### config.mk
export PLATFORM = asap7
export DESIGN_NAME = general_register_file
export DESIGN_NICKNAME = d
export VERILOG_FILES = /design/src/rtl/general_register_file.sv
export SDC_FILE = /design/constraint.sdc
export NUM_CORES = 1
export LEC_CHECK = 0
export BUFFER_PORTS_ARGS = -buffer_cell BUFx4_ASAP7_75t_R
export CAP_MARGIN = 15
export CORE_MARGIN = 3
export CORE_UTILIZATION = 50
export CORNER = TC
export DETAILED_ROUTE_END_ITERATION = 6
export PLACE_DENSITY = 0.66
export REMOVE_ABC_BUFFERS = 1
export SLEW_MARGIN = 25
export SYNTH_ARGS = -nofsm -noshare
export SYNTH_HDL_FRONTEND = slang
export SYNTH_SLANG_ARGS = --single-unit
### constraint.sdc
# times in ps, capacitances in fF
create_clock -name Clock -period 1920 [get_ports Clock]
set_clock_uncertainty 15 [all_clocks]
set_input_delay 384 -clock Clock [delete_from_list [all_inputs] [get_ports Clock]]
set_output_delay 384 -clock Clock [all_outputs]
set_load 2 [all_outputs]
### src/rtl/general_register_file.sv
// rtl/general_register_file.sv - eight-entry operand register bank feeding the ALU A/B buses
//
// Purpose:
//   Holds general-purpose registers R1-R4 and scratch registers S1-S4. Every
//   enabled register applies the same FunSel operation on the rising edge of
//   Clock, each using its own previous value. Two combinational read ports
//   select any register for the ALU operand buses.
//
// Ports:
//   Clock    in   system clock, rising-edge active
//   Reset    in   asynchronous, active-high; clears every register
//   I        in   write/load data
//   FunSel   in   operation applied to all enabled registers
//   RegSel   in   bit3..0 = R1..R4 write enables
//   ScrSel   in   bit3..0 = S1..S4 write enables
//   OutASel  in   read select A: 0-3 = R1-R4, 4-7 = S1-S4
//   OutBSel  in   read select B, same encoding
//   OutA     out  selected register, ALU operand A
//   OutB     out  selected register, ALU operand B

module general_register_file #(
  parameter int WIDTH = 32
) (
  input  logic             Clock,
  input  logic             Reset,
  input  logic [WIDTH-1:0] I,
  input  logic [2:0]       FunSel,
  input  logic [3:0]       RegSel,
  input  logic [3:0]       ScrSel,
  input  logic [2:0]       OutASel,
  input  logic [2:0]       OutBSel,
  output logic [WIDTH-1:0] OutA,
  output logic [WIDTH-1:0] OutB
);

  // Storage index 0-3 = R1-R4, 4-7 = S1-S4, matching the read-select encoding.
  logic [WIDTH-1:0] r_regs [0:7];
  logic [WIDTH-1:0] w_next [0:7];
  logic [7:0]       w_en;

  function automatic logic [WIDTH-1:0] f_next(input logic [WIDTH-1:0] q,
                                              input logic [WIDTH-1:0] d,
                                              input logic [2:0]       fs);
    logic [WIDTH-1:0] v;
    v = q;
    case (fs)
      3'b000:  v = q - WIDTH'(1);
      3'b001:  v = q + WIDTH'(1);
      3'b010:  v = d;
      3'b011:  v = '0;
      3'b100:  v = {{(WIDTH-8){1'b0}}, d[7:0]};
      3'b101:  v = {q[WIDTH-1:8], d[7:0]};
      3'b110:  v = {q[WIDTH-1:16], d[7:0], q[7:0]};
      default: v = {{(WIDTH-16){d[15]}}, d[15:0]};
    endcase
    return v;
  endfunction

  // Select bits are MSB-first (bit3 = first register), so reverse them here.
  always_comb begin
    w_en = '0;
    for (int i = 0; i < 4; i++) begin
      w_en[i]   = RegSel[3-i];
      w_en[i+4] = ScrSel[3-i];
    end
  end

  always_comb begin
    for (int i = 0; i < 8; i++) begin
      w_next[i] = f_next(r_regs[i], I, FunSel);
    end
  end

  always_ff @(posedge Clock or posedge Reset) begin
    if (Reset) begin
      for (int i = 0; i < 8; i++) begin
        r_regs[i] <= '0;
      end
    end else begin
      for (int i = 0; i < 8; i++) begin
        if (w_en[i]) begin
          r_regs[i] <= w_next[i];
        end
      end
    end
  end

  // No write-through: reads show state as of the last edge.
  assign OutA = r_regs[OutASel];
  assign OutB = r_regs[OutBSel];

endmodule

==> flow_metrics.env, run 1 <==
export IMPL_syn_inst=4802
export IMPL_period_needed_ps=1162
export IMPL_combPwrFrac_pct=59.9
export IMPL_die_area_sq_um=1520
export IMPL_holdBufCountCts=0
export IMPL_ios=115
export IMPL_fin_nets=4709
export IMPL_maxCapViolCount=0
export IMPL_synth_ff_type="DFFASRHQNx1"
export IMPL_ys_types=48
export IMPL_outcome="finished, final reports clean"
export IMPL_holdWs_ps=60.7
export IMPL_synth_area_sq_um=545
export IMPL_cts_tree="built"
export IMPL_die_h_microns=39.0
export IMPL_cts_root_buffer="BUFx8"
export IMPL_required_ps=1521
export IMPL_min_period_over_period_pct=60.5
export IMPL_setup_viol=0
export IMPL_max_vdd_ir_drop_mv=0.732
export IMPL_max_freq_mhz=861
export IMPL_hold_class="register to register"
export IMPL_drc=0
export IMPL_rsz0062_at_grt="no"
export IMPL_grt_overflow=0
export IMPL_timing_rr_start="r_regs[1]$_DFFE_PP0P_"
export IMPL_reg_top3="r_regs x256"
export IMPL_cts_buffers=18
export IMPL_first_global_vias=39400
export IMPL_critPathLaunchType="input pin"
export IMPL_min_to="r_regs[45]$_DFFE_PP0P_"
export IMPL_p_int_mw=0.538
export IMPL_cts_sinks=256
export IMPL_drt_vias_per_instance=10.2
export IMPL_cp_max_fo=63
export IMPL_synth_xor_area_share_pct=4.31
export IMPL_synth_fa_ha_area_share_pct=0
export IMPL_rows=121
export IMPL_powerDensity_nw_per_um2=1890
export IMPL_cellLeakagePower_nw=407
export IMPL_min_delay_path_depth=1
export IMPL_avgSynthCellArea_sq_um=0.114
export IMPL_first_iter_violations=1807
export IMPL_grt_max_degree=165
export IMPL_track_usage_pct=13.4
export IMPL_drv_slew=0
export IMPL_layout_drive_gt1_share_pct=25.7
export IMPL_wire_per_inst_microns=3.67
export IMPL_ys_warnings_count=1
export IMPL_ys_seq_area_share_pct=17.8
export IMPL_grt_pass1_wl_microns=25700
export IMPL_p_sw_share_pct=48.4
export IMPL_gp_congestion=0.640
export IMPL_path_class="input pin to output port"
export IMPL_p_switching_mw=0.505
export IMPL_hold_viol=0
export IMPL_start_util_pct=50.6
export IMPL_power_frac_seq_pct=26.6
export IMPL_portBuffers=114
export IMPL_top_register="r_regs"
export IMPL_ys_async_sr_fraction_pct=100
export IMPL_detail_route_antenna_nets=0
export IMPL_synth_comb_area_leader="compound AO/OA/AOI/OAI gates"
export IMPL_clk_pin_slew_ps=20
export IMPL_antenna_cells=0
export IMPL_firstDrtPassIters=5
export IMPL_clockPowerShare_pct=13.5
export IMPL_post_cts_setup_buffer_count=0
export IMPL_synth_seq_cells=256
export IMPL_end_kind="output port"
export IMPL_r2r_end="r_regs[21]$_DFFE_PP0P_"
export IMPL_power_mw=1.04
export IMPL_synth_simple_area_share_pct=29.8
export IMPL_synth_compound_area_share_pct=37.6
export IMPL_vias=50800
export IMPL_slew_limit_headroom_pct=0.226
export IMPL_reg2regPathDepth=8
export IMPL_arrival_ps=763
export IMPL_cts_buffer_depth=3
export IMPL_area_growth_pct=1.01
export IMPL_r2r_slack_ps=1454
export IMPL_cts_resized_gates=0
export IMPL_chipWidth_microns=39.0
export IMPL_largest_reg_flops=256
export IMPL_worst_pin_slew_ps=319
export IMPL_setup_tns_ps=0
export IMPL_cts_htree_levels=1
export IMPL_hp_start="r_regs[45]$_DFFE_PP0P_"
export IMPL_core_area_sq_um=1080
export IMPL_dp_final_hpwl_microns=12900
export IMPL_clock_latency_ps=96
export IMPL_routed_wl_microns=18200
export IMPL_fill_cells=5926
[power groups by stage]
stage	Sequential, mW	Combinational (mW)	Clock [mW]
6_report	0.278	0.624	0.141
5_1_grt	0.280	0.643	0.144
4_1_cts	0.274	0.609	0.140
3_5_place_dp	0.277	0.608	0
3_3_place_gp	0.276	0.604	0
2_1_floorplan	0.253	0.527	0
[layout by cell type (no fill, tap or decap), drive strengths merged, types with 20 or more instances in the layout]
cell type	synthesis	layout
AO32	201	201
INV	273	276
OR4	91	91
AO211	20	20
OA211	252	252
OA21	270	270
OR3	220	220
AOI22	24	24
NAND2	388	388
OA22	30	30
OAI22	45	45
NOR2	209	209
AND3	198	198
AO21	477	477
OR2	53	53
AO22	29	29
DFFASRHQN	256	256
OR5	69	69
AND2	169	169
TIEHI	1	256
AND5	61	61
XNOR2	142	142
AND4	231	231
OAI21	228	228
BUF	600	210
AO221	51	51
AOI21	98	98
[worst max-delay path by stage]
stage                                         to        from  slack [ps]  depth (start not counted)
after floorplan           r_regs[58]$_DFFE_PP0P_   FunSel[2]          67                          8
after global placement                  OutB[25]  OutBSel[0]         748                          6
after detailed placement                OutA[24]  OutASel[0]         749                          6
after CTS                               OutA[24]  OutASel[0]         747                          6
after global routing                    OutA[31]  OutASel[0]         759                          7
final                                   OutA[27]  OutASel[0]         758                          7
[Yosys cell counts, types with 2 or more instances]
master / number / share of area (%)
BUFx2: 549 / 7.3
AO21x1: 476 / 7.6
NAND2x1: 387 / 6.2
INVx1: 271 / 2.2
OA21x2: 270 / 5.1
DFFASRHQNx1: 256 / 18
OA211x2: 252 / 5.4
AND4x1: 231 / 4.3
OAI21x1: 228 / 4.9
OR3x1: 220 / 3.5
NOR2x1: 209 / 3.4
AO32x1: 201 / 4.3
AND3x1: 198 / 3.2
AND2x2: 169 / 2.7
XNOR2x2: 135 / 4.0
AOI21x1: 98 / 2.1
OR4x1: 91 / 1.7
OR5x1: 69 / 1.5
AND5x1: 61 / 1.3
OR2x2: 53 / 0.85
AO221x1: 51 / 1.4
OAI22x1: 45 / 1.2
BUFx3: 35 / 0.56
OA22x2: 30 / 0.80
AO22x1: 29 / 0.70
AOI22x1: 24 / 0.64
AO211x2: 20 / 0.86
NAND3x1: 19 / 0.56
NOR3x1: 19 / 0.56
AOI211x1: 16 / 0.51
OA31x2: 16 / 0.64
AO31x2: 14 / 0.60
AO222x2: 13 / 0.42
AOI221x1: 9 / 0.34
XNOR2x1: 7 / 0.22
BUFx4f: 5 / 0.11
BUFx4: 4 / 0.075
BUFx6f: 4 / 0.11
OA33x2: 4 / 0.11
XOR2x2: 4 / 0.12
BUFx5: 2 / 0.043
INVx2: 2 / 0.021
[final cells by class]
class | instances | area (sq um) | area share, %
Clock buffer | 29 | 6.85 | 1.24
Clock inverter | 3 | 0.233 | 0.0424
Inverter | 273 | 12.1 | 2.20
Multi-Input combinational cell | 3672 | 391 | 71.0
Sequential cell | 256 | 97.0 | 17.6
Tap cell | 303 | 8.84 | 1.60
Tie cell | 256 | 11.2 | 2.03
Timing Repair Buffer | 181 | 23.4 | 4.25
[through the flow]
stage / std cells / cell area, sq um / utilization (%) / worst slack, ps
final: 4973 / 551 / 51.1 / 758
after global routing: 4973 / 551 / 51.1 / 759
after CTS: 4954 / 544 / 50.5 / 747
after detailed placement: 4922 / 537 / 49.9 / 749
after global placement: 4920 / 537 / 49.8 / 748
after floorplan: 4457 / 511 / - / 66.6
[worst max-delay path, cell delays in order]
cell and delay (ps):
BUFx4 54, BUFx3 91, NAND2x1 18, OA211x2 45
OR3x1 33, OA21x2 20, BUFx4 28
[metal layers]
metal	vias to the layer above	wire, microns	global-route usage [%]
M7	-	0	0
M6	0	3	0
M5	4	346	1.75
M4	242	3070	4.06
M3	5310	8570	26.2
M2	27900	6260	33.2
M1	17300	-	-
[cells by family after synthesis]
family	after synthesis
flip-flops	256
AND/OR/NAND/NOR	1727
other	1
buffers and inverters	873
XOR/XNOR	146
AO/OA/AOI/OAI	1799
Note: power is estimated with default switching activity, not from simulation.
==> inputs of run 2 (changes only) <==
--- a/config.mk
+++ b/config.mk
@@ -11,7 +11,7 @@
 export CORE_UTILIZATION = 50
 export CORNER = TC
 export DETAILED_ROUTE_END_ITERATION = 6
-export PLACE_DENSITY = 0.66
+export PLACE_DENSITY = 0.69
 export REMOVE_ABC_BUFFERS = 1
 export SLEW_MARGIN = 25
 export SYNTH_ARGS = -nofsm -noshare
==> constraint.sdc (replaced) <==
# times in ps, capacitances in fF
create_clock -name Clock -period 990 [get_ports Clock]
set_clock_uncertainty 15 [all_clocks]
set_input_delay 198 -clock Clock [delete_from_list [all_inputs] [get_ports Clock]]
set_output_delay 198 -clock Clock [all_outputs]
set_load 2 [all_outputs]
==> flow_metrics.env, run 2 (synthesized netlist as in run 1, its figures left out) <==
export IMPL_outcome="finished, final reports clean"
export IMPL_cp_max_fo=33
export IMPL_wire_per_inst_microns=3.82
export IMPL_top_usage_layer="M2"
export IMPL_drc=0
export IMPL_first_iter_violations=1793
export IMPL_end_kind="output port"
export IMPL_grt_pass1_wl_microns=26600
export IMPL_grt_use_m4_pct=5.46
export IMPL_clk_pin_slew_ps=16
export IMPL_max_vdd_ir_drop_mv=1.49
export IMPL_ios=115
export IMPL_track_usage_pct=14.0
export IMPL_fill_cells=6001
export IMPL_setup_viol=0
export IMPL_layout_drive_gt1_share_pct=25.8
export IMPL_routed_wl_microns=19000
export IMPL_first_global_vias=40800
export IMPL_path_class="input pin to output port"
export IMPL_holdWs_ps=59.9
export IMPL_cts_root_buffer="BUFx8"
export IMPL_dp_final_hpwl_microns=13700
export IMPL_final_cell_mix="476 x AO21x1, 387 x NAND2x1, 270 x OA21x2, 269 x INVx1"
export IMPL_period_needed_ps=763
export IMPL_hold_class="register to register"
export IMPL_hold_viol=0
export IMPL_setup_tns_ps=0
export IMPL_top_register="r_regs"
export IMPL_critPathLaunchType="input pin"
export IMPL_cts_resized_gates=0
export IMPL_clock_latency_ps=95
export IMPL_cts_buffers=19
export IMPL_core_area_sq_um=1080
export IMPL_die_h_microns=39.0
export IMPL_reg_top3="r_regs x256"
export IMPL_largest_reg_flops=256
export IMPL_arrival_ps=550
export IMPL_rsz0062_at_grt="no"
export IMPL_grt_overflow=0
export IMPL_m3_usage_pct=26.8
export IMPL_antenna_cells=0
export IMPL_die_area_sq_um=1520
export IMPL_portBuffers=114
export IMPL_m2_usage_pct=33.0
export IMPL_powerDensity_nw_per_um2=3700
export IMPL_area_growth_pct=0.751
export IMPL_ff_latch_area_sq_um=97.0
export IMPL_holdBufCountCts=0
export IMPL_required_ps=777
export IMPL_m4_length_microns=3710
export IMPL_post_cts_setup_buffer_count=0
export IMPL_max_freq_mhz=1310
export IMPL_min_period_over_period_pct=77.0
export IMPL_vias=51800
export IMPL_firstDrtPassIters=6
export IMPL_final_common_cell="AO21x1"
export IMPL_worst_pin_slew_ps=276
export IMPL_maxCapViolCount=0
export IMPL_cellLeakagePower_nw=404
export IMPL_start_util_pct=50.6
export IMPL_chipWidth_microns=39.0
export IMPL_fin_nets=4715
export IMPL_slew_limit_headroom_pct=13.8
export IMPL_multi_input_area_sq_um=391
export IMPL_detail_route_antenna_nets=0
export IMPL_cts_sinks=256
export IMPL_rows=121
export IMPL_cts_buffer_depth=3
export IMPL_wl_m3_microns=8720
export IMPL_drv_slew=0
export IMPL_gp_congestion=0.654
export IMPL_drt_vias_per_instance=10.4
export IMPL_cts_tree="built"
export IMPL_cts_htree_levels=1
export IMPL_grt_max_degree=187
export IMPL_m2_length_microns=5930
-- run 2: changes by cell type in the layout (fill, tap and decap cells not counted), moves of 2 or more --
| cell | change |
|---|---|
| BUFx6f | +6 |
| BUFx24 | -7 |
| BUFx3 | +5 |
| BUFx12f | +2 |
| INVx4 | +3 |
| BUFx2 | -6 |
-- run 2: metal layers --
layer,vias to the layer above,part of all wire (%)
M2,28000,31
M5,14,3.4
M6,4,0.058
M7,-,0.084
M3,6083,46
M1,17300,-
M4,375,19
-- run 2: layout make-up --
| cell class | instances | share of cell area, % |
|---|---|---|
| inverters | 273 | 2.21 |
| well taps | 303 | 1.61 |
| tie cells | 256 | 2.04 |
| flip-flops and latches | 256 | 17.7 |
| multi-input cells | 3672 | 71.2 |
| clock buffers | 23 | 1.17 |
| repair buffers | 186 | 3.98 |
| clock inverters | 9 | 0.143 |
-- run 2: stage by stage --
stage / instances / worst slack [ps] / total power, mW / cell area (sq um) / util, %
global placement: 4937 / 204 / 1.71 / 539 / 50.0
detailed placement: 4939 / 226 / 1.72 / 540 / 50.1
CTS: 4971 / 247 / 1.99 / 547 / 50.7
finish: 4978 / 227 / 2.03 / 549 / 51.0
global route: 4978 / 229 / 2.08 / 549 / 51.0
floorplan: 4457 / -677 / 1.51 / 511 / -
-- run 2: worst paths after layout --
path                                         start                      end  slack [ps]  depth (start not counted)
max                                     OutASel[2]                  OutA[2]         227                          6
min                        r_regs[251]$_DFFE_PP0P_  r_regs[251]$_DFFE_PP0P_          60                          1
max reg2reg                  r_regs[1]$_DFFE_PP0P_   r_regs[21]$_DFFE_PP0P_         525                          8
min reg2reg                r_regs[251]$_DFFE_PP0P_  r_regs[251]$_DFFE_PP0P_          60                          1
max in group asynchronous                    Reset   r_regs[34]$_DFFE_PP0P_         681                          3
min in group asynchronous                    Reset  r_regs[252]$_DFFE_PP0P_         119                          2
-- run 2: worst max-delay path, cell delays in order --
cell and delay [ps]:
BUFx4 47, INVx1 104, BUFx3 68, OR3x1 44, OA21x2 20, BUFx4 28
-- run 2: where the power goes --
part / switching, mW / leakage (nW) / total (mW) / internal, mW
Clock: 0.136 / 11.0 / 0.277 / 0.141
Sequential: 0.219 / 41.3 / 0.543 / 0.324
Combinational: 0.641 / 352 / 1.22 / 0.574
Total: 0.995 / 404 / 2.03 / 1.04
